This run uses the ASAP7 PDK with modified .lib files. The gates' delay, capacitance and power values were changed, so the results differ from those of the original ASAP7. The other PDK files (.lef, .gds, wire RC) are unchanged.

===== src/rtl/regfile_mp.sv =====
// regfile_mp: multi-port register file, ALU + queued memory write-back, load scoreboard. Optional macro: REGFILE_BYPASS_EN.
// Latency: reads combinational; a write is visible the cycle after its commit edge (same cycle with REGFILE_BYPASS_EN).
// Backpressure: mem_ready low while the write-back queue is full; mem_we then is dropped and sets sticky wbq_ovf.
module regfile_mp #(
    parameter int DATA_W    = 32,
    parameter int ADDR_W    = 4,
    parameter int NUM_RD    = 2,
    parameter int WBQ_DEPTH = 2,
    parameter int ZERO_REG  = 0
) (
    input  logic                       clk,
    input  logic                       rst,
    input  logic [NUM_RD*ADDR_W-1:0]   raddr,
    output logic [NUM_RD*DATA_W-1:0]   rdata,
    output logic [NUM_RD-1:0]          rd_busy,
    input  logic                       alu_we,
    input  logic [ADDR_W-1:0]          alu_waddr,
    input  logic [DATA_W-1:0]          alu_wdata,
    input  logic                       mem_we,
    input  logic [ADDR_W-1:0]          mem_waddr,
    input  logic [DATA_W-1:0]          mem_wdata,
    output logic                       mem_ready,
    input  logic                       ld_issue,
    input  logic [ADDR_W-1:0]          ld_dest,
    output logic [(1<<ADDR_W)-1:0]     busy,
    output logic                       wbq_ovf
);
    localparam int DEPTH = 1 << ADDR_W;
    localparam int QW    = $clog2(WBQ_DEPTH);

    typedef struct packed {
        logic [ADDR_W-1:0] addr;
        logic [DATA_W-1:0] dat;
    } wbq_ent_t;

    logic [DATA_W-1:0] regs [DEPTH];
    wbq_ent_t          wbq  [WBQ_DEPTH];
    logic [QW-1:0]     rd_ptr, wr_ptr;
    logic [QW:0]       cnt;

    logic              q_empty, mem_acc, push, pop, set_en, arr_we;
    logic              wr_en, wr_mem;
    logic [ADDR_W-1:0] wr_addr;
    logic [DATA_W-1:0] wr_dat;

    assign q_empty   = (cnt == '0);
    assign mem_ready = (cnt != (QW+1)'(WBQ_DEPTH));
    assign mem_acc   = mem_we && mem_ready;
    assign pop       = !rst && !alu_we && !q_empty;
    // A load only bypasses the queue when nothing older is waiting in it.
    assign push      = !rst && mem_acc && (alu_we || !q_empty);
    assign set_en    = ld_issue && !((ZERO_REG != 0) && (ld_dest == '0));

    always_comb begin
        wr_en   = 1'b0;
        wr_mem  = 1'b0;
        wr_addr = '0;
        wr_dat  = '0;
        if (!rst) begin
            if (alu_we) begin
                wr_en   = 1'b1;
                wr_addr = alu_waddr;
                wr_dat  = alu_wdata;
            end else if (!q_empty) begin
                wr_en   = 1'b1;
                wr_mem  = 1'b1;
                wr_addr = wbq[rd_ptr].addr;
                wr_dat  = wbq[rd_ptr].dat;
            end else if (mem_we) begin
                wr_en   = 1'b1;
                wr_mem  = 1'b1;
                wr_addr = mem_waddr;
                wr_dat  = mem_wdata;
            end
        end
    end

    assign arr_we = wr_en && !((ZERO_REG != 0) && (wr_addr == '0));

    always_ff @(posedge clk) begin
        if (push) begin
            wbq[wr_ptr] <= '{addr: mem_waddr, dat: mem_wdata};
        end
    end

    always_ff @(posedge clk) begin
        if (rst) begin
            for (int r = 0; r < DEPTH; r++) begin
                regs[r] <= '0;
            end
            rd_ptr  <= '0;
            wr_ptr  <= '0;
            cnt     <= '0;
            busy    <= '0;
            wbq_ovf <= 1'b0;
        end else begin
            if (arr_we) begin
                regs[wr_addr] <= wr_dat;
            end
            if (push) begin
                wr_ptr <= wr_ptr + QW'(1);
            end
            if (pop) begin
                rd_ptr <= rd_ptr + QW'(1);
            end
            case ({push, pop})
                2'b10:   cnt <= cnt + (QW+1)'(1);
                2'b01:   cnt <= cnt - (QW+1)'(1);
                default: cnt <= cnt;
            endcase
            // Set is applied after clear so a same-cycle reissue keeps the register busy.
            if (wr_mem) begin
                busy[wr_addr] <= 1'b0;
            end
            if (set_en) begin
                busy[ld_dest] <= 1'b1;
            end
            if (mem_we && !mem_ready) begin
                wbq_ovf <= 1'b1;
            end
        end
    end

    for (genvar i = 0; i < NUM_RD; i++) begin : g_rd
        logic [ADDR_W-1:0] ra;
        logic [DATA_W-1:0] arr_dat;

        assign ra      = raddr[i*ADDR_W +: ADDR_W];
        assign arr_dat = ((ZERO_REG != 0) && (ra == '0)) ? '0 : regs[ra];
`ifdef REGFILE_BYPASS_EN
        logic clr_hit, set_hit;
        assign clr_hit = wr_mem && (wr_addr == ra);
        assign set_hit = set_en && (ld_dest == ra);
        assign rdata[i*DATA_W +: DATA_W] = (arr_we && (wr_addr == ra)) ? wr_dat : arr_dat;
        assign rd_busy[i] = clr_hit ? set_hit : busy[ra];
`else
        assign rdata[i*DATA_W +: DATA_W] = arr_dat;
        assign rd_busy[i] = busy[ra];
`endif
    end
endmodule


===== config.mk =====
export PLATFORM = asap7
export DESIGN_NAME = regfile_mp
export DESIGN_NICKNAME = d
export VERILOG_FILES = /design/src/rtl/regfile_mp.sv
export SDC_FILE = /design/constraint.sdc
export NUM_CORES = 1
export LEC_CHECK = 0
export BC_NLDM_LIB_FILES = /design/modified/asap7sc7p5t_AO_RVT_FF_nldm_211120.lib /design/modified/asap7sc7p5t_INVBUF_RVT_FF_nldm_220122.lib /design/modified/asap7sc7p5t_OA_RVT_FF_nldm_211120.lib /design/modified/asap7sc7p5t_SIMPLE_RVT_FF_nldm_211120.lib /design/modified/asap7sc7p5t_SEQ_RVT_FF_nldm_220123.lib
export CAP_MARGIN = 20
export CORE_MARGIN = 0.5
export CORE_UTILIZATION = 55
export CORNER = BC
export CTS_BUF_LIST = BUFx8_ASAP7_75t_R
export CTS_CLUSTER_SIZE = 28
export DETAILED_ROUTE_END_ITERATION = 12
export DONT_BUFFER_PORTS = 1
export PLACE_DENSITY = 0.7
export SLEW_MARGIN = 20
export SYNTH_ARGS = -nofsm -noshare
export SYNTH_HDL_FRONTEND = slang
export SYNTH_SLANG_ARGS = --single-unit

===== constraint.sdc =====
# times in ps, capacitances in fF
create_clock -name clk -period 1152 [get_ports clk]
set_input_delay 57.6 -clock clk [delete_from_list [all_inputs] [get_ports clk]]
set_output_delay 57.6 -clock clk [all_outputs]
set_load 1 [all_outputs]

===== asap7_excerpts/config.mk =====
# Some lines of asap7/config.mk
# A value set with ?= is a default, which the design's own settings replace.
export DONT_USE_CELLS          = *x1p*_ASAP7* *xp*_ASAP7*
export DONT_USE_CELLS          += SDF* ICG*
export PLACE_DENSITY ?= 0.60
export MIN_ROUTING_LAYER       ?= M2
export MIN_CLK_ROUTING_LAYER   ?= M4
export MAX_ROUTING_LAYER       ?= M7

===== asap7_excerpts/tech.lef =====
# Some lines of asap7/lef/asap7_tech_1x_201209.lef
LAYER M2
  TYPE ROUTING ;
  DIRECTION HORIZONTAL ;
  WIDTH 0.018 ;
  PITCH 0.045 0.036 ;
END M2
LAYER M3
  TYPE ROUTING ;
  DIRECTION VERTICAL ;
  PITCH 0.036 ;
  WIDTH 0.018 ;
END M3
LAYER M4
  TYPE ROUTING ;
  DIRECTION HORIZONTAL ;
  PITCH 0.048 ;
  WIDTH 0.024 ;
END M4
LAYER M5
  TYPE ROUTING ;
  DIRECTION VERTICAL ;
  PITCH 0.048 ;
  WIDTH 0.024 ;
END M5
LAYER M6
  TYPE ROUTING ;
  DIRECTION HORIZONTAL ;
  PITCH 0.064 ;
  WIDTH 0.032 ;
END M6
LAYER M7
  TYPE ROUTING ;
  DIRECTION VERTICAL ;
  PITCH 0.064 ;
  WIDTH 0.032 ;
  TYPE ROUTING ;
  DIRECTION VERTICAL ;
END M7
# Some lines of asap7/lef/asap7sc7p5t_28_R_1x_220121a.lef
SITE asap7sc7p5t
  CLASS CORE ;
  SIZE 0.054 BY 0.270 ;
END asap7sc7p5t

===== asap7_excerpts/setRC.tcl =====
# Some lines of asap7/setRC.tcl
# Resistance in kohm and capacitance in fF, per um of wire. Final timing uses extracted values instead.
set_layer_rc -layer M2 -resistance 4.62311E-02 -capacitance 1.84542E-01
set_layer_rc -layer M3 -resistance 3.63251E-02 -capacitance 1.53955E-01
set_layer_rc -layer M4 -resistance 2.03083E-02 -capacitance 1.89434E-01
set_layer_rc -layer M5 -resistance 1.93005E-02 -capacitance 1.71593E-01
set_layer_rc -layer M6 -resistance 1.18619E-02 -capacitance 1.76146E-01
set_layer_rc -layer M7 -resistance 1.25311E-02 -capacitance 1.47030E-01
set_wire_rc -signal -resistance 3.23151E-02 -capacitance 1.73323E-01
set_wire_rc -clock -resistance 5.13971E-02 -capacitance 1.44549E-01

===== asap7_excerpts/modified/cells.lib =====
/* modified .lib: these are not the original PDK's values */
/* Excerpt of the modified library that the flow read. It holds, for a selection of cell families,
   the type with the most total area after synthesis of run 1. It also covers part of the worst
   setup path after layout of run 1. Delay tables are given for some arcs of that path, cut to the
   rows and columns near its slews and loads. Where several tables fit an arc's edges, the slowest
   sets its delay; tables that set no delay on this path are left out. Further tables are examples,
   with their first few index points only. Units and nominal conditions, the same in each file, are
   given once. Other cells, attributes and tables are omitted. */
/* /design/modified/asap7sc7p5t_AO_RVT_FF_nldm_211120.lib (modified) */
library (asap7sc7p5t_AO_RVT_FF_nldm_211120) {
  delay_model : table_lookup;
  capacitive_load_unit (1,ff);
  leakage_power_unit : "1pW";
  time_unit : "1ps";
  voltage_unit : "1V";
  input_threshold_pct_fall : 50;
  input_threshold_pct_rise : 50;
  nom_voltage : 0.77;
  output_threshold_pct_fall : 50;
  output_threshold_pct_rise : 50;
  slew_lower_threshold_pct_fall : 10;
  slew_lower_threshold_pct_rise : 10;
  slew_upper_threshold_pct_fall : 90;
  slew_upper_threshold_pct_rise : 90;
  lu_table_template (delay_template_7x7_x1) {
    variable_1 : input_net_transition;
    variable_2 : total_output_net_capacitance;
  }
  power_lut_template (power_template_7x7_x1) {
    variable_1 : input_transition_time;
    variable_2 : total_output_net_capacitance;
  }
  cell (AO21x1_ASAP7_75t_R) {
    area : 0.08748;
    leakage_power () {
      value : 46.7486;
    }
    pin (Y) {
      direction : output;
      function : "(A1 * A2) + (B)";
      internal_power () {
        related_pin : "B";
        when : "(!A1 * !A2)";
        rise_power (power_template_7x7_x1) {
          index_1 ("5, 10");
          index_2 ("0.72, 1.44, 2.88");
          values ( \
            "0.220477, 0.230849, 0.239844", \
            "0.20989, 0.218425, 0.227735" \
          );
        }
      }
    }
    pin (A1) {
      direction : input;
      capacitance : 0.582808;
      rise_capacitance : 0.582808;
      fall_capacitance : 0.574901;
    }
    pin (A2) {
      direction : input;
      capacitance : 0.596123;
      rise_capacitance : 0.596123;
      fall_capacitance : 0.595961;
    }
    pin (B) {
      direction : input;
      capacitance : 0.596395;
      rise_capacitance : 0.589209;
      fall_capacitance : 0.596395;
    }
  }
  cell (AO221x1_ASAP7_75t_R) {
    area : 0.1458;
    pin (Y) {
      direction : output;
      function : "(A1 * A2) + (B1 * B2) + (C)";
      timing () {
        related_pin : "B2";
        timing_sense : positive_unate;
        timing_type : combinational;
        when : "(A1 * !A2 * B1 * !C)";
        cell_fall (delay_template_7x7_x1) {
          index_1 ("40, 80, 160");
          index_2 ("5.76, 11.52, 23.04");
          values ( \
            "85.0547, 112.226, 165.193", \
            "99.0335, 126.326, 179.635", \
            "118.934, 146.353, 200.182" \
          );
        }
      }
    }
    pin (A1) {
      direction : input;
      capacitance : 0.492934;
      rise_capacitance : 0.485867;
      fall_capacitance : 0.492934;
    }
    pin (A2) {
      direction : input;
      capacitance : 0.460799;
      rise_capacitance : 0.458126;
      fall_capacitance : 0.460799;
    }
    pin (B1) {
      direction : input;
      capacitance : 0.536209;
      rise_capacitance : 0.536196;
      fall_capacitance : 0.536209;
    }
    pin (B2) {
      direction : input;
      capacitance : 0.505331;
      rise_capacitance : 0.505331;
      fall_capacitance : 0.50056;
    }
    pin (C) {
      direction : input;
      capacitance : 0.502347;
      rise_capacitance : 0.495087;
      fall_capacitance : 0.502347;
    }
  }
}
/* /design/modified/asap7sc7p5t_INVBUF_RVT_FF_nldm_220122.lib (modified) */
library (asap7sc7p5t_INVBUF_RVT_FF_nldm_211120) {
  lu_table_template (delay_template_7x7_x1) {
    variable_1 : input_net_transition;
    variable_2 : total_output_net_capacitance;
  }
  cell (BUFx2_ASAP7_75t_R) {
    area : 0.0729;
    leakage_power () {
      value : 71.3225;
    }
    pin (Y) {
      direction : output;
      function : "A";
    }
    pin (A) {
      direction : input;
      capacitance : 0.767466;
      rise_capacitance : 0.767466;
      fall_capacitance : 0.767019;
    }
  }
  cell (BUFx3_ASAP7_75t_R) {
    area : 0.08748;
    pin (Y) {
      direction : output;
      function : "A";
      timing () {
        related_pin : "A";
        timing_sense : positive_unate;
        timing_type : combinational;
        cell_rise (delay_template_7x7_x1) {
          index_1 ("80, 160, 320");
          index_2 ("5.76, 11.52");
          values ( \
            "34.6427, 41.0948", \
            "42.0677, 48.5048", \
            "50.6346, 57.6203" \
          );
        }
      }
    }
    pin (A) {
      direction : input;
      capacitance : 0.922372;
      rise_capacitance : 0.922177;
      fall_capacitance : 0.922372;
    }
  }
  cell (INVx1_ASAP7_75t_R) {
    area : 0.04374;
    leakage_power () {
      value : 20.222;
    }
    pin (Y) {
      direction : output;
      function : "!A";
      timing () {
        related_pin : "A";
        timing_sense : negative_unate;
        timing_type : combinational;
        cell_rise (delay_template_7x7_x1) {
          index_1 ("5, 10");
          index_2 ("0.72, 1.44");
          values ( \
            "8.28838, 11.4399", \
            "10.647, 14.1236" \
          );
        }
      }
    }
    pin (A) {
      direction : input;
      capacitance : 0.861482;
      rise_capacitance : 0.861434;
      fall_capacitance : 0.861482;
    }
  }
}
/* /design/modified/asap7sc7p5t_OA_RVT_FF_nldm_211120.lib (modified) */
library (asap7sc7p5t_OA_RVT_FF_nldm_211120) {
  lu_table_template (delay_template_7x7_x1) {
    variable_1 : input_net_transition;
    variable_2 : total_output_net_capacitance;
  }
  power_lut_template (power_template_7x7_x1) {
    variable_1 : input_transition_time;
    variable_2 : total_output_net_capacitance;
  }
  cell (OA211x2_ASAP7_75t_R) {
    area : 0.11664;
    leakage_power () {
      value : 54.935;
    }
    pin (Y) {
      direction : output;
      function : "(A1 * B * C) + (A2 * B * C)";
      internal_power () {
        related_pin : "C";
        when : "(!A1 * A2 * B)";
        rise_power (power_template_7x7_x1) {
          index_1 ("5, 10, 20");
          index_2 ("1.44, 2.88, 5.76");
          values ( \
            "0.326526, 0.335062, 0.3482", \
            "0.323498, 0.331745, 0.344997", \
            "0.319739, 0.326707, 0.33077" \
          );
        }
      }
    }
    pin (A1) {
      direction : input;
      capacitance : 0.730574;
      rise_capacitance : 0.724463;
      fall_capacitance : 0.730574;
    }
    pin (A2) {
      direction : input;
      capacitance : 0.770066;
      rise_capacitance : 0.76959;
      fall_capacitance : 0.770066;
    }
    pin (B) {
      direction : input;
      capacitance : 0.589973;
      rise_capacitance : 0.589973;
      fall_capacitance : 0.580893;
    }
    pin (C) {
      direction : input;
      capacitance : 0.603802;
      rise_capacitance : 0.603802;
      fall_capacitance : 0.592842;
    }
  }
  cell (OA21x2_ASAP7_75t_R) {
    area : 0.10206;
    pin (Y) {
      direction : output;
      function : "(A1 * B) + (A2 * B)";
      timing () {
        related_pin : "A1";
        timing_sense : positive_unate;
        timing_type : combinational;
        cell_rise (delay_template_7x7_x1) {
          index_1 ("20, 40");
          index_2 ("1.44, 2.88");
          values ( \
            "25.3028, 28.4875", \
            "30.5235, 33.7879" \
          );
        }
      }
    }
    pin (A1) {
      direction : input;
      capacitance : 0.834782;
      rise_capacitance : 0.823662;
      fall_capacitance : 0.834782;
    }
    pin (A2) {
      direction : input;
      capacitance : 0.875462;
      rise_capacitance : 0.875462;
      fall_capacitance : 0.875368;
    }
    pin (B) {
      direction : input;
      capacitance : 0.859033;
      rise_capacitance : 0.859033;
      fall_capacitance : 0.84949;
    }
  }
}
/* /design/modified/asap7sc7p5t_SIMPLE_RVT_FF_nldm_211120.lib (modified) */
library (asap7sc7p5t_SIMPLE_RVT_FF_nldm_250407) {
  lu_table_template (delay_template_7x7) {
    variable_1 : input_net_transition;
    variable_2 : total_output_net_capacitance;
  }
  cell (AND3x1_ASAP7_75t_R) {
    area : 0.08748;
    pin (Y) {
      direction : output;
      function : "(A * B * C)";
      timing () {
        related_pin : "A";
        timing_sense : positive_unate;
        timing_type : combinational;
        cell_rise (delay_template_7x7) {
          index_1 ("40, 80");
          index_2 ("11.52, 23.04, 46.08");
          values ( \
            "59.364, 92.6001, 158.941", \
            "64.7996, 98.235, 164.555" \
          );
        }
      }
    }
    pin (A) {
      direction : input;
      capacitance : 0.614123;
      rise_capacitance : 0.613277;
      fall_capacitance : 0.614123;
    }
    pin (B) {
      direction : input;
      capacitance : 0.5757;
      rise_capacitance : 0.5757;
      fall_capacitance : 0.565199;
    }
    pin (C) {
      direction : input;
      capacitance : 0.606692;
      rise_capacitance : 0.606692;
      fall_capacitance : 0.595469;
    }
  }
  cell (AND4x1_ASAP7_75t_R) {
    area : 0.10206;
    cell_leakage_power : 51.7216;
    leakage_power () {
      value : 51.7216;
    }
    pin (Y) {
      direction : output;
      function : "(A * B * C * D)";
    }
    pin (A) {
      direction : input;
      capacitance : 0.618135;
      rise_capacitance : 0.617005;
      fall_capacitance : 0.618135;
    }
    pin (B) {
      direction : input;
      capacitance : 0.577027;
      rise_capacitance : 0.577027;
      fall_capacitance : 0.567117;
    }
    pin (C) {
      direction : input;
      capacitance : 0.575384;
      rise_capacitance : 0.575384;
      fall_capacitance : 0.564594;
    }
    pin (D) {
      direction : input;
      capacitance : 0.592253;
      rise_capacitance : 0.592253;
      fall_capacitance : 0.580777;
    }
  }
  cell (NAND2x1_ASAP7_75t_R) {
    area : 0.08748;
    cell_leakage_power : 39.4323;
    leakage_power () {
      value : 39.4323;
    }
    pin (Y) {
      direction : output;
      function : "(!A) + (!B)";
      timing () {
        related_pin : "A";
        timing_sense : negative_unate;
        timing_type : combinational;
        cell_rise (delay_template_7x7) {
          index_1 ("80, 160, 320");
          index_2 ("5.76, 11.52");
          values ( \
            "75.0102, 104.849", \
            "102.248, 141.718", \
            "142.36, 194.418" \
          );
        }
      }
    }
    pin (A) {
      direction : input;
      capacitance : 1.40267;
      rise_capacitance : 1.40267;
      fall_capacitance : 1.3589;
    }
    pin (B) {
      direction : input;
      capacitance : 1.40471;
      rise_capacitance : 1.40262;
      fall_capacitance : 1.40471;
    }
  }
  cell (NOR2x1_ASAP7_75t_R) {
    area : 0.08748;
    cell_leakage_power : 41.2856;
    leakage_power () {
      value : 41.2856;
    }
    pin (Y) {
      direction : output;
      function : "(!A * !B)";
      timing () {
        related_pin : "A";
        timing_sense : negative_unate;
        timing_type : combinational;
        cell_rise (delay_template_7x7) {
          index_1 ("5, 10, 20");
          index_2 ("0.72, 1.44");
          values ( \
            "7.48223, 9.5654", \
            "8.8262, 10.9759", \
            "10.5577, 13.1207" \
          );
        }
      }
    }
    pin (A) {
      direction : input;
      capacitance : 0.980496;
      rise_capacitance : 0.947475;
      fall_capacitance : 0.980496;
    }
    pin (B) {
      direction : input;
      capacitance : 0.993771;
      rise_capacitance : 0.993771;
      fall_capacitance : 0.992007;
    }
  }
  cell (OR2x2_ASAP7_75t_R) {
    area : 0.08748;
    pin (Y) {
      direction : output;
      function : "(A) + (B)";
      timing () {
        related_pin : "A";
        timing_sense : positive_unate;
        timing_type : combinational;
        cell_rise (delay_template_7x7) {
          index_1 ("80, 160");
          index_2 ("23.04, 46.08, 92.16");
          values ( \
            "101.48, 154.209, 259.412", \
            "114.928, 167.631, 272.933" \
          );
        }
      }
    }
    pin (A) {
      direction : input;
      capacitance : 0.740614;
      rise_capacitance : 0.724349;
      fall_capacitance : 0.740614;
    }
    pin (B) {
      direction : input;
      capacitance : 0.737934;
      rise_capacitance : 0.737934;
      fall_capacitance : 0.737198;
    }
  }
  cell (OR3x1_ASAP7_75t_R) {
    area : 0.08748;
    cell_leakage_power : 56.0612;
    leakage_power () {
      value : 56.0612;
    }
    pin (Y) {
      direction : output;
      function : "(A) + (B) + (C)";
    }
    pin (A) {
      direction : input;
      capacitance : 0.843267;
      rise_capacitance : 0.843267;
      fall_capacitance : 0.841682;
    }
    pin (B) {
      direction : input;
      capacitance : 0.791011;
      rise_capacitance : 0.775883;
      fall_capacitance : 0.791011;
    }
    pin (C) {
      direction : input;
      capacitance : 0.833686;
      rise_capacitance : 0.81678;
      fall_capacitance : 0.833686;
    }
  }
  cell (XOR2x2_ASAP7_75t_R) {
    area : 0.16038;
    cell_leakage_power : 130.908;
    leakage_power () {
      value : 130.908;
    }
    pin (Y) {
      direction : output;
      function : "(A * !B) + (!A * B)";
      timing () {
        related_pin : "A";
        timing_sense : non_unate;
        timing_type : combinational;
        cell_rise (delay_template_7x7) {
          index_1 ("5, 10");
          index_2 ("1.44, 2.88, 5.76");
          values ( \
            "24.6444, 27.4026, 32.0978", \
            "26.2099, 28.9724, 33.6667" \
          );
        }
      }
    }
    pin (A) {
      direction : input;
      capacitance : 0.896243;
      rise_capacitance : 0.826847;
      fall_capacitance : 0.896243;
    }
    pin (B) {
      direction : input;
      capacitance : 0.973566;
      rise_capacitance : 0.973566;
      fall_capacitance : 0.96768;
    }
  }
}
/* /design/modified/asap7sc7p5t_SEQ_RVT_FF_nldm_220123.lib (modified) */
library (asap7sc7p5t_SEQ_RVT_FF_nldm_220123) {
  lu_table_template (delay_template_7x7) {
    variable_1 : input_net_transition;
    variable_2 : total_output_net_capacitance;
  }
  power_lut_template (passive_power_template_7x1) {
    variable_1 : input_transition_time;
  }
  cell (DFFHQNx1_ASAP7_75t_R) {
    area : 0.2916;
    leakage_power () {
      value : 93.4328;
    }
    pin (QN) {
      direction : output;
      function : "IQN";
      timing () {
        related_pin : "CLK";
        timing_sense : non_unate;
        timing_type : rising_edge;
        cell_rise (delay_template_7x7) {
          index_1 ("5, 10, 20");
          index_2 ("5.76, 11.52, 23.04");
          values ( \
            "74.3753, 97.3552, 141.14", \
            "76.6214, 99.6202, 143.389", \
            "80.3359, 103.314, 147.096" \
          );
        }
      }
    }
    pin (CLK) {
      direction : input;
      capacitance : 0.53245;
      rise_capacitance : 0.527798;
      fall_capacitance : 0.53245;
      internal_power () {
        when : "(!D * !QN)";
        fall_power (passive_power_template_7x1) {
          index_1 ("5, 10");
          values ( \
            "1.10221, 1.09331" \
          );
        }
      }
    }
    pin (D) {
      direction : input;
      capacitance : 0.633777;
      rise_capacitance : 0.633777;
      fall_capacitance : 0.631641;
    }
    ff (IQN,IQNN) {
      clocked_on : "CLK";
      next_state : "!D";
    }
  }
}

The following results are with the modified .lib, not the original.
The excerpt's cells in the synthesized netlist of run 1.
Cells by type: DFFHQNx1 (count 606, area of all instances 176.710 µm²); OA211x2 (count 471, area of all instances 54.937 µm²); OA21x2 (count 523, area of all instances 53.377 µm²); AO21x1 (count 532, area of all instances 46.539 µm²); NAND2x1 (count 471, area of all instances 41.203 µm²); BUFx2 (count 437, area of all instances 31.857 µm²); OR3x1 (count 276, area of all instances 24.144 µm²); NOR2x1 (count 206, area of all instances 18.021 µm²); INVx1 (count 299, area of all instances 13.078 µm²); BUFx3 (count 18, area of all instances 1.575 µm²); AND4x1 (count 14, area of all instances 1.429 µm²); OR2x2 (count 9, area of all instances 0.787 µm²); AND3x1 (count 8, area of all instances 0.700 µm²); AO221x1 (count 4, area of all instances 0.583 µm²); XOR2x2 (count 1, area of all instances 0.160 µm²); types not in the excerpt (12) (count 498, area of all instances 58.378 µm²); all cells (count 4373, area of all instances 523.480 µm²).

Slew, load and delay along the final worst setup path of run 1. Loads are pin plus wire capacitance. Wire resistance can move a delay away from a plain table lookup.

Path type: reg2reg. Launch clock arrival: 96.7 ps.

Arc by arc: DFFHQNx1 (timing arc CLK->QN, transitions rise->rise, input wire delay 0.0 ps, input slew 18.1 ps, fanout 9, output load 7.18 fF, cell delay 85.0 ps, arrival at the output 181.8 ps); AND3x1 (timing arc A->Y, transitions rise->rise, input wire delay 0.4 ps, input slew 74.0 ps, fanout 36, output load 26.27 fF, cell delay 104.2 ps, arrival at the output 286.4 ps); AOI21x1 (timing arc A2->Y, transitions rise->fall, input wire delay 2.0 ps, input slew 184.7 ps, fanout 2, output load 1.69 fF, cell delay 39.5 ps, arrival at the output 327.8 ps); AO221x1 (timing arc B2->Y, transitions fall->fall, input wire delay 0.2 ps, input slew 64.8 ps, fanout 10, output load 10.89 fF, cell delay 115.9 ps, arrival at the output 443.9 ps); NAND2x1 (timing arc A->Y, transitions fall->rise, input wire delay 1.9 ps, input slew 123.1 ps, fanout 8, output load 7.48 fF, cell delay 99.6 ps, arrival at the output 545.4 ps); OR2x2 (timing arc A->Y, transitions rise->rise, input wire delay 1.3 ps, input slew 124.3 ps, fanout 25, output load 39.61 fF, cell delay 139.0 ps, arrival at the output 685.7 ps); BUFx3 (timing arc A->Y, transitions rise->rise, input wire delay 14.2 ps, input slew 231.1 ps, fanout 8, output load 9.36 fF, cell delay 49.7 ps, arrival at the output 749.6 ps); OA21x2 (timing arc A1->Y, transitions rise->rise, input wire delay 1.4 ps, input slew 31.7 ps, fanout 1, output load 0.73 fF, cell delay 26.8 ps, arrival at the output 777.7 ps).

Arrival: 777.8 ps. Required time: 1237.8 ps. Slack: 460.0 ps.

The following results are with the modified .lib, not the original.
==> qor.tcl, run 1 <==
set qor(synth.ff_latch_count) 606
set qor(post_drt_via_cell_ratio) 9.04
set qor(worstPathRequired_ps) 1238
set qor(rsz0062_at_grt) {false}
set qor(worst_setup_ep_type) {flip-flop}
set qor(clkSlewWorstSetupHoldPaths_ps) 18
set qor(fp.dieW_um) 31.9
set qor(floorplan.initialDensity) 0.553
set qor(yosysWarnings) 1
set qor(startpoint_type) {flip-flop}
set qor(tritoncts) {done}
set qor(io-pin-count) 173
set qor(final_max_slew_viol_count) 0
set qor(place.port_buffers) 0
set qor(coreArea_um2) 947
set qor(diodes) 0
set qor(drtAntennaViolNets) 0
set qor(layout-drive-gt1-share) 0.326
set qor(maximum_number_of_pins_on_one_net_before_global_route_repair) 173
set qor(worst_pin_slew_ps) 309
set qor(seqCellArea_um2) 177
set qor(multi_input_gate_area_in_the_final_layout_um2) 298
set qor(post-place-ws_ps) 445
set qor(grt-ovfl-total) 0
set qor(rows) 114
set qor(tns_ps) 0
set qor(clock_skew_ps) 8.74
set qor(final.setup.worst_slack_ps) 460
set qor(cts_sink_cnt) 606
set qor(floorplan.die.height_um) 31.9
set qor(critPathKind) {reg2reg}
set qor(detailedRoute.firstPassIterationCount) 4
set qor(wl_um) 14000
set qor(fillCellCount) 4873
set qor(finalHoldViolations) 0
set qor(timing.final.crit_share) 0.601
set qor(synth_nets) 4462
set qor(finalWorstPathRequiredPeriod_ps) 692
set qor(fmax_mhz) 1450
set qor(seq_area_frac_synth) 0.338
set qor(powerDensity_nw_per_um2) 5350
set qor(grt_pass1_vias) 33900
set qor(run_status) {finished clean}
set qor(grtUsageTotal) 0.161
set qor(cp_max_fo) 36
set qor(die-area_um2) 1010
set qor(gpl.final_weighted_congestion) 0.584
set qor(max-clock-path-buffers) 3
set qor(syn_inst) 4373
set qor(p_leak_nw) 221
set qor(cts_max_level) 2
set qor(drt-initial-drc-count) 1201
set qor(cts-buffers-inserted) 57
set qor(ys_types) 27
set qor(global_route_wire_length_before_repair_um) 20300
set qor(power_mw) 2.90
set qor(critical_path_arrival_ps) 778
set qor(clock_tree.root_cell) {BUFx8_ASAP7_75t_R}
set qor(clock_latency_ps) 97
set qor(route.detailed.wl_per_inst_um) 3.06
set qor(num_vias) 41300
set qor(drv_cap) 0
set qor(mapped_cell_area_um2) 523
set qor(synth_area_per_cell_um2) 0.120
set qor(finalSetupViolations) 0
set qor(areaGrowthSynthToFinish_pct) 3.38
set qor(drcViolationCount) 0
set qor(final_nets) 4327
set qor(detailedPlacementHpwl_um) 8140
set qor(min-delay-path-class) {in2reg}
set qor(max_transition_margin) 0.0342
set qor(ir_drop_v) 0.00146
[final cells by class]
| type | instances | share of cell area |
|---|---|---|
| Timing Repair Buffer | 274 | 0.0552 |
| Multi-Input combinational cell | 2999 | 0.552 |
| Inverter | 300 | 0.0247 |
| Clock inverter | 31 | 0.00294 |
| Sequential cell | 606 | 0.327 |
| Clock buffer | 73 | 0.0236 |
| Tap cell | 286 | 0.0154 |
[layout by cell type, fill, tap and decap left out, types with 198 or more instances in the layout]
cell type	instances
DFFHQNx1_ASAP7_75t_R	605
INVx1_ASAP7_75t_R	310
OAI21x1_ASAP7_75t_R	418
NAND2x1_ASAP7_75t_R	471
OA211x2_ASAP7_75t_R	471
AO21x1_ASAP7_75t_R	532
BUFx2_ASAP7_75t_R	198
OA21x2_ASAP7_75t_R	523
NOR2x1_ASAP7_75t_R	206
OR3x1_ASAP7_75t_R	275
[what timing repair did]
item | 4_1_cts | 5_1_grt
gates resized for setup | 0 | 0
setup endpoints to repair | 0 | 0
endpoints found under the hold margin | 220 | 1
hold buffers | 197 | 1
setup buffers | 0 | 0
[report_power, final]
part,internal (mW),switching [mW],total [mW]
registers,1.38,0.0644,1.44
clock network,0.441,0.310,0.751
logic,0.406,0.297,0.703
total,2.23,0.671,2.90
[through the flow]
step | instance area (µm²) | utilization | instances | hold slack [ps]
floorplan | 523 | - | 4373 | 68.1
global placement | 506 | 0.534 | 4246 | 69.5
detailed placement | 506 | 0.534 | 4246 | 69.7
CTS | 534 | 0.564 | 4547 | 0.0398
global route | 541 | 0.571 | 4569 | 1.36
finish | 541 | 0.571 | 4569 | 6.63
[path summary, 6_finish.rpt]
check / from / end / slack [ps] / depth (start not counted)
setup / recovery: cnt[1] / regs[2][26] / 460 / 7
hold / removal: mem_we / cnt[0] / 7 / 3
setup reg to reg: cnt[1] / regs[2][26] / 460 / 7
hold reg to reg: regs[12][11] / regs[12][11] / 70 / 2
[state kept, by name (all words and copies together) (netlist names), named ones only]
name,cells
busy,16
cnt,2
wr_ptr,1
rd_ptr,1
regs,512
wbq_ovf,1
wbq,72
[per-layer routing]
layer  part of all wire  routed length [µm]  vias up  track usage
M7                    0                   0        -            0
M6              0.00021                   3        0            0
M5                0.018                 258        3       0.0205
M4                 0.15                2100      233       0.0484
M3                 0.45                6350     3328        0.305
M2                 0.38                5280    22700        0.413
M1                    -                   -    15000            -
[synthesized netlist by cell type]
cell	n	area share
AND2x2_ASAP7_75t_R	4	0.00067
AND3x1_ASAP7_75t_R	8	0.0013
AND4x1_ASAP7_75t_R	14	0.0027
AND5x1_ASAP7_75t_R	1	0.00022
AO21x1_ASAP7_75t_R	532	0.089
AO221x1_ASAP7_75t_R	4	0.0011
AO32x1_ASAP7_75t_R	38	0.0085
AO33x2_ASAP7_75t_R	6	0.0017
AOI21x1_ASAP7_75t_R	3	0.00067
AOI221x1_ASAP7_75t_R	1	0.00039
BUFx2_ASAP7_75t_R	437	0.061
BUFx3_ASAP7_75t_R	18	0.0030
BUFx4f_ASAP7_75t_R	1	0.00022
BUFx6f_ASAP7_75t_R	12	0.0033
DFFHQNx1_ASAP7_75t_R	606	0.34
INVx1_ASAP7_75t_R	299	0.025
INVx2_ASAP7_75t_R	1	0.00011
NAND2x1_ASAP7_75t_R	471	0.079
NAND2x2_ASAP7_75t_R	1	0.00028
NOR2x1_ASAP7_75t_R	206	0.034
OA211x2_ASAP7_75t_R	471	0.10
OA21x2_ASAP7_75t_R	523	0.10
OAI21x1_ASAP7_75t_R	418	0.093
OR2x2_ASAP7_75t_R	9	0.0015
OR3x1_ASAP7_75t_R	276	0.046
OR4x1_ASAP7_75t_R	12	0.0023
XOR2x2_ASAP7_75t_R	1	0.00031
[kinds of logic after synthesis]
logic type             share of synthesized area
AO/OA/AOI/OAI                              0.401
AND/OR/NAND/NOR                            0.168
buffers and inverters                     0.0925
flip-flops                                 0.338
XOR/XNOR                                0.000306
[critical path, cell delays in order, from the launching register on]
cell and delay [ps]:
DFFHQNx1_ASAP7_75t_R 85, AND3x1_ASAP7_75t_R 104, AOI21x1_ASAP7_75t_R 39, AO221x1_ASAP7_75t_R 116
NAND2x1_ASAP7_75t_R 100, OR2x2_ASAP7_75t_R 139, BUFx3_ASAP7_75t_R 50, OA21x2_ASAP7_75t_R 27
(Power assumes the default switching activity.)
==> run 2: changes to the inputs <==
Settings changed: ABC_AREA from default to 1.
Clock period 1152 ps to 647 ps, I/O delays scaled along.
The following results are with the modified .lib, not the original.
==> run 2 against run 1 <==
  * The run now ends with slew limit unresolved
  * Global-route usage fell by 0.34 points
  * Critical path depth grew 4
  * Final cell count is 32% higher
  * Largest cell class unchanged
  * Via count increased by 9.9%
  * Total power rose by 72%
  * Clock skew is 0.29 ps higher
  * First-iteration DRC count fell by 45%
  * Synthesized cell count is 30% higher
==> qor.tcl, run 2 <==
set qor(grt_most_used_layer) {M2}
set qor(rsz0062_at_grt) {false}
set qor(synth_area_per_cell_um2) 0.107 ;# -10%
set qor(p_leak_nw) 315 ;# +42%
set qor(maximum_number_of_pins_on_one_net_before_global_route_repair) 156 ;# -9.8%
set qor(grtUsageTotal) 0.157 ;# -0.00336
set qor(cp_max_fo) 117 ;# +230%
set qor(postCtsSetupRepairBufs) 0 ;# unchanged
set qor(largest_reg_flops) 512 ;# unchanged
set qor(post-route-util) 0.570 ;# -0.00123
set qor(tns_ps) 0 ;# unchanged
set qor(post_drt_via_cell_ratio) 7.53 ;# -17%
set qor(diodes) 0 ;# unchanged
set qor(drv_cap) 0 ;# unchanged
set qor(ys_types) 26 ;# -3.7%
set qor(finalHoldViolations) 0 ;# unchanged
set qor(gr-usage-m4) 0.0394 ;# -0.00903
set qor(final_cell_area_um2) 631 ;# +17%
set qor(final_cells) 6026 ;# +32%
set qor(yosysWarnings) 1 ;# unchanged
set qor(yosysTopAreaCellShare) 0.288 ;# -0.0492
set qor(min-delay-path-class) {in2reg}
set qor(violations) {slew limit}
set qor(timing.final.crit_share) 0.872
set qor(largest-register) {regs}
set qor(cts-buffers-inserted) 59 ;# +3.5%
set qor(num_vias) 45400 ;# +9.9%
set qor(coreArea_um2) 1110 ;# +17%
set qor(place.detailed.instances) 5649 ;# +33%
set qor(synth.ff_latch_count) 606 ;# unchanged
set qor(biggestRegsByFlops) {regs x512, wbq x72, busy x16}
set qor(clock_skew_ps) 9.02 ;# +0.286 ps
set qor(most_common_cell_after_layout_fill_and_taps_aside) {OA21x2_ASAP7_75t_R}
set qor(synth_most_common_cell) {OA21x2_ASAP7_75t_R}
set qor(startpoint_type) {primary input}
set qor(detailedPlacementHpwl_um) 8290 ;# +1.8%
set qor(clkSlewWorstSetupHoldPaths_ps) 17 ;# about the same
set qor(rows) 123 ;# +7.9%
set qor(finalSetupViolations) 0 ;# unchanged
set qor(worst_setup_ep_type) {output port}
set qor(grt_pass1_vias) 39600 ;# +17%
set qor(max-clock-path-buffers) 3 ;# unchanged
set qor(power_mw) 4.97 ;# +72%
set qor(syn_inst) 5706 ;# +30%
set qor(grt_util_m3) 0.325 ;# +0.0200
set qor(detailedRoute.firstPassIterationCount) 4 ;# unchanged
set qor(areaGrowthSynthToFinish_pct) 2.93
set qor(finalWorstPathRequiredPeriod_ps) 564
set qor(layout-drive-gt1-share) 0.624 ;# +0.298
set qor(post-synth-top-area-cell) {DFFHQNx1_ASAP7_75t_R}
set qor(seq_area_frac_synth) 0.288 ;# -0.0492
set qor(synth_nets) 5795 ;# +30%
set qor(powerDensity_nw_per_um2) 7880 ;# +47%
set qor(ys_dominant_reg_cell) {DFFHQNx1_ASAP7_75t_R}
set qor(max_transition_margin) -0.103 ;# -0.137
set qor(synthTopCellsByArea) {DFFHQNx1_ASAP7_75t_R (29%), OA21x2_ASAP7_75t_R (25%), AND2x2_ASAP7_75t_R (14%)}
set qor(cts-hold-fix-buffers) 261 ;# +32%
set qor(drt-initial-drc-count) 660 ;# -45%
set qor(tritoncts) {done}
set qor(gpl.final_weighted_congestion) 0.554 ;# -5.1%
set qor(clock_tree.root_cell) {BUFx8_ASAP7_75t_R}
set qor(io-pin-count) 173 ;# unchanged
set qor(worstPathRequired_ps) 615 ;# -623 ps
set qor(ir_drop_v) 0.00266 ;# +83%
set qor(final.setup.worst_slack_ps) 82.8 ;# -377 ps
set qor(final_max_slew_viol_count) 39 ;# +39
set qor(clock_latency_ps) 98 ;# about the same
set qor(placed_area_um2) 595 ;# +18%
set qor(post_synth_most_frequent_cells) {OA21x2_ASAP7_75t_R (1526), AND2x2_ASAP7_75t_R (970), INVx1_ASAP7_75t_R (674)}
set qor(floorplan.die.height_um) 34.4 ;# +7.9%
set qor(global_route_wire_length_before_repair_um) 23000 ;# +14%
set qor(critPathKind) {in2out}
set qor(drtAntennaViolNets) 0 ;# unchanged
set qor(run_status) {finished with violations}
set qor(wl_um) 15800 ;# +13%
set qor(post-place-ws_ps) 114 ;# -332 ps
set qor(cts_max_level) 2 ;# unchanged
set qor(whs_ps) 7.60 ;# +0.971 ps
set qor(synthArstFlopShare) 0 ;# unchanged
set qor(fp.dieW_um) 34.4 ;# +7.9%
set qor(drcViolationCount) 0 ;# unchanged
set qor(critical_path_arrival_ps) 532 ;# -246 ps
set qor(mapped_cell_area_um2) 613 ;# +17%
set qor(worst_pin_slew_ps) 353 ;# +43.9 ps
set qor(m2_usage_in_global_routing) 0.378 ;# -0.0355
set qor(place.port_buffers) 0 ;# unchanged
set qor(floorplan.initialDensity) 0.554 ;# +0.00120
set qor(fmax_mhz) 1770
set qor(final_cell_mix) {OA21x2_ASAP7_75t_R (1526), AND2x2_ASAP7_75t_R (970), INVx1_ASAP7_75t_R (687), NOR2x1_ASAP7_75t_R (631), DFFHQNx1_ASAP7_75t_R (605)}
set qor(route.detailed.wl_per_inst_um) 2.62 ;# -14%
set qor(die-area_um2) 1180 ;# +16%
set qor(final_nets) 5757 ;# +33%
set qor(grt-ovfl-total) 0 ;# unchanged
set qor(cts_sink_cnt) 606 ;# unchanged
==> run 2: changes by cell type in the layout (fill, tap and decap cells not counted), sizes merged, moves of 433 or more <==
cell | before | now
NOR2 | 206 | 735
INV | 331 | 1192
NAND2 | 472 | 39
OA21 | 523 | 1526
AND2 | 4 | 1017
OA211 | 471 | 32
==> run 2: critical path: stages <==
cell and delay (ps):
BUFx24_ASAP7_75t_R 29, BUFx24_ASAP7_75t_R 49, BUFx24_ASAP7_75t_R 48, INVx3_ASAP7_75t_R 75, BUFx24_ASAP7_75t_R 47, OA21x2_ASAP7_75t_R 43, OA21x2_ASAP7_75t_R 21, OA21x2_ASAP7_75t_R 23
OA21x2_ASAP7_75t_R 22, NOR2x1_ASAP7_75t_R 12, INVx1_ASAP7_75t_R 14
==> run 2: worst paths after layout <==
kind                                    start            to  slack (ps)  depth (start not counted)
worst max register to register         cnt[0]  regs[13][12]         163                          9
worst max-delay path                 raddr[0]     rdata[16]          83                         11
worst min register to register        busy[4]       busy[4]          65                          3
worst min-delay path            mem_wdata[25]    wbq[0][25]           8                          5
==> run 2: power by group <==
part	leakage, nW	switching (mW)	internal (mW)	total [mW]
clock network	10.7	0.577	0.880	1.46
logic	243	0.464	0.633	1.10
registers	61.3	0.0612	2.35	2.42
total	315	1.10	3.87	4.97
==> run 2: kinds of logic (layout without fill, tap and decap cells) <==
family,Yosys count,after routing,synth area share
AO/OA/AOI/OAI,1673,1673,0.277
AND/OR/NAND/NOR,1867,1867,0.286
buffers and inverters,1557,1569,0.148
flip-flops,606,606,0.288
XOR/XNOR,3,3,0.000785
==> run 2: layout make-up <==
class,instances,area (µm²)
multi-input cells,3543,346
fillers,6132,476
clock buffers,82,14.3
clock inverters,29,1.57
repair buffers,295,25.2
inverters,1163,58.3
flip-flops and latches,606,177
well taps,308,8.98
==> run 2: metal layers <==
layer	vias up	wire length, µm
M1	17300	-
M2	24700	5960
M3	3134	7580
M4	255	1980
M5	2	292
M6	0	0
M7	-	0
==> run 3: changes to the inputs <==
Settings changed: PLACE_DENSITY 0.7 to 0.79, REMOVE_ABC_BUFFERS from default to 1.
The following results are with the modified .lib, not the original.
==> run 3 against run 2 <==
  * Final area is essentially flat
  * Flip-flop and latch count unchanged
  * The run still ends with slew limit unresolved
  * Critical path depth shrank 2
  * Clock power hardly changed
  * Register-to-register slack got worse by 21 ps
  * Count of clock-buffer cells in the layout unchanged
  * Critical endpoint is now regs[14][0]
  * Global-route usage shrank 0.32 points
  * Sequential share of layout area barely moved
  * Hold slack got worse by 1.7 ps
  * Final cell count hardly changed
  * Combinational power hardly changed
  * Clock skew rose by 1.3 ps
==> qor.tcl, run 3 (synthesis results as in run 2) <==
set qor(timing.final.crit_share) 0.781 ;# -0.0911
set qor(drv_cap) 0 ;# unchanged
set qor(diodes) 0 ;# unchanged
set qor(ir_drop_v) 0.00399 ;# +50%
set qor(clkSlewWorstSetupHoldPaths_ps) 18 ;# about the same
set qor(route.detailed.wl_per_inst_um) 2.57 ;# -2.1%
set qor(clock_latency_ps) 97 ;# about the same
set qor(finalSetupViolations) 0 ;# unchanged
set qor(worstReg2RegEnd) {regs[14][0]}
set qor(fillCellCount) 5718 ;# -6.8%
set qor(placed_area_um2) 596 ;# +0.17%
set qor(clock_tree.root_cell) {BUFx8_ASAP7_75t_R}
set qor(fp.dieW_um) 34.4 ;# unchanged
set qor(min-delay-path-class) {in2reg}
set qor(cts_sink_cnt) 606 ;# unchanged
set qor(cts_max_level) 2 ;# unchanged
set qor(critical_path_arrival_ps) 585 ;# +53 ps
set qor(maximum_number_of_pins_on_one_net_before_global_route_repair) 156 ;# unchanged
set qor(global_route_wire_length_before_repair_um) 22700 ;# -1.2%
set qor(power.clock.fraction) 0.288 ;# -0.005
set qor(final_max_slew_viol_count) 73 ;# +87%
set qor(wl_um) 15500 ;# -2.2%
set qor(max_transition_margin) -0.395 ;# -0.292
set qor(gpl.final_weighted_congestion) 0.553 ;# -0.27%
set qor(cts-buffers-inserted) 57 ;# -3.4%
set qor(p_switching_mw) 1.09 ;# -1.0%
set qor(die-area_um2) 1180 ;# unchanged
set qor(drt-initial-drc-count) 714 ;# +8.2%
set qor(worst_setup_ep_type) {flip-flop}
set qor(biggestRegsByFlops) {regs x512, wbq x72, busy x16}
set qor(max-clock-path-buffers) 3 ;# unchanged
set qor(internal_power_mw) 3.87 ;# about the same
set qor(floorplan.initialDensity) 0.554 ;# unchanged
set qor(run_status) {finished with violations}
set qor(grtUsageTotal) 0.154 ;# -0.00320
set qor(power_mw) 4.96 ;# -0.18%
set qor(violations) {slew limit}
set qor(grt_pass1_vias) 40400 ;# +2.1%
set qor(p_leak_nw) 315 ;# +0.26%
set qor(largest_reg_flops) 512 ;# unchanged
set qor(largest-register) {regs}
set qor(critPathKind) {reg2reg}
set qor(grt-ovfl-total) 0 ;# unchanged
set qor(detailedRoute.firstPassIterationCount) 4 ;# unchanged
set qor(num_vias) 45200 ;# -0.36%
set qor(post-place-ws_ps) 165 ;# +50.9 ps
set qor(crit_reg_reg_startpoint) {cnt[0]}
set qor(rsz0062_at_grt) {false}
set qor(areaGrowthSynthToFinish_pct) 3.01 ;# about the same
set qor(postCtsSetupRepairBufs) 0 ;# unchanged
set qor(final_cell_area_um2) 631 ;# about the same
set qor(detailedPlacementHpwl_um) 8320 ;# +0.36%
set qor(tns_ps) 0 ;# unchanged
set qor(powerDensity_nw_per_um2) 7860 ;# -0.26%
set qor(seqPwrFrac) 0.487 ;# about the same
set qor(io-pin-count) 173 ;# unchanged
set qor(most_common_cell_after_layout_fill_and_taps_aside) {OA21x2_ASAP7_75t_R}
set qor(cp-startpoint) {cnt[0]}
set qor(length_in_cells_of_the_worst_reg_to_reg_path) 9 ;# unchanged
set qor(cp_max_fo) 33 ;# -72%
set qor(clock_skew_ps) 10.3 ;# +1.28 ps
set qor(switching_share) 0.220 ;# -0.00182
set qor(final_cell_mix) {OA21x2_ASAP7_75t_R (1526), AND2x2_ASAP7_75t_R (970), INVx1_ASAP7_75t_R (680), NOR2x1_ASAP7_75t_R (631), DFFHQNx1_ASAP7_75t_R (605)}
set qor(place.port_buffers) 0 ;# unchanged
set qor(worstPathRequired_ps) 727 ;# +112 ps
set qor(reg2reg_slack_ps) 142 ;# -21 ps
set qor(final_cells) 6022 ;# -0.066%
set qor(floorplan.die.height_um) 34.4 ;# unchanged
set qor(final_nets) 5761 ;# +0.069%
set qor(final.setup.worst_slack_ps) 142 ;# +58.9 ps
set qor(drtAntennaViolNets) 0 ;# unchanged
set qor(coreArea_um2) 1110 ;# unchanged
set qor(place.detailed.instances) 5662 ;# +0.23%
set qor(post_drt_via_cell_ratio) 7.51 ;# -0.29%
set qor(finalWorstPathRequiredPeriod_ps) 505 ;# -58.9 ps
set qor(finalHoldViolations) 0 ;# unchanged
set qor(fmax_mhz) 1980 ;# +12%
set qor(worst_pin_slew_ps) 446 ;# +93.4 ps
set qor(tritoncts) {done}
set qor(drcViolationCount) 0 ;# unchanged
set qor(layout-drive-gt1-share) 0.625 ;# +0.000962
set qor(startpoint_type) {flip-flop}
set qor(timing.critical_path.to) {regs[14][0]}
set qor(rows) 123 ;# unchanged
set qor(power.combinational.fraction) 0.225 ;# +0.004
set qor(cts-hold-fix-buffers) 254 ;# -2.7%
==> run 3: power groups by stage <==
stage               Clock, mW  Sequential (mW)  Combinational, mW
global placement            0             2.49              0.952
detailed placement          0             2.49              0.957
CTS                      1.42             2.42               1.08
floorplan                   0             2.49              0.907
global route             1.47             2.42               1.14
finish                   1.43             2.41               1.12
==> run 3: cell type report <==
cell class / instances / area (µm²) / share of cell area
Multi-Input combinational cell: 3543 / 346 / 0.547
Sequential cell: 606 / 177 / 0.280
Inverter: 1163 / 58.3 / 0.0924
Timing Repair Buffer: 301 / 26.2 / 0.0415
Clock buffer: 82 / 14.3 / 0.0227
Tap cell: 308 / 8.98 / 0.0142
Clock inverter: 19 / 1.05 / 0.00166
==> run 3: layer usage <==
layer  global-route usage  wire length [µm]  vias to the layer above
M7                      0                 0                        -
M5                 0.0202               293                        0
M2                  0.370              5470                    24200
M3                  0.321              7460                     3443
M4                 0.0358              2230                      264
M1                      -                 -                    17300
M6                      0                 0                        0
==> run 3: metrics by stage <==
step / util / hold slack, ps
after floorplan: - / 25.4
after global placement: 0.538 / 45.0
after detailed placement: 0.538 / 44.9
after CTS: 0.569 / 0.0368
after global routing: 0.570 / 1.03
final: 0.570 / 5.89
==> run 3: how the worst min path moves through the flow <==
stage / startpoint / to / depth (start not counted)
floorplan: rst / cnt[0] / 1
global placement: ld_dest[3] / busy[12] / 3
detailed placement: ld_dest[3] / busy[14] / 3
CTS: alu_wdata[23] / regs[0][23] / 5
global route: mem_wdata[17] / wbq[0][17] / 4
finish: alu_wdata[23] / regs[0][23] / 5
==> run 3: worst max-delay path: stages (launching register included) <==
cell and delay [ps]:
DFFHQNx1_ASAP7_75t_R 84, NAND2x2_ASAP7_75t_R 97, OAI21x1_ASAP7_75t_R 27, OAI21x1_ASAP7_75t_R 32, NOR2x2_ASAP7_75t_R 28, AND2x4_ASAP7_75t_R 33
NOR2x2_ASAP7_75t_R 86, AND2x2_ASAP7_75t_R 29, NOR2x1_ASAP7_75t_R 9, INVx1_ASAP7_75t_R 11
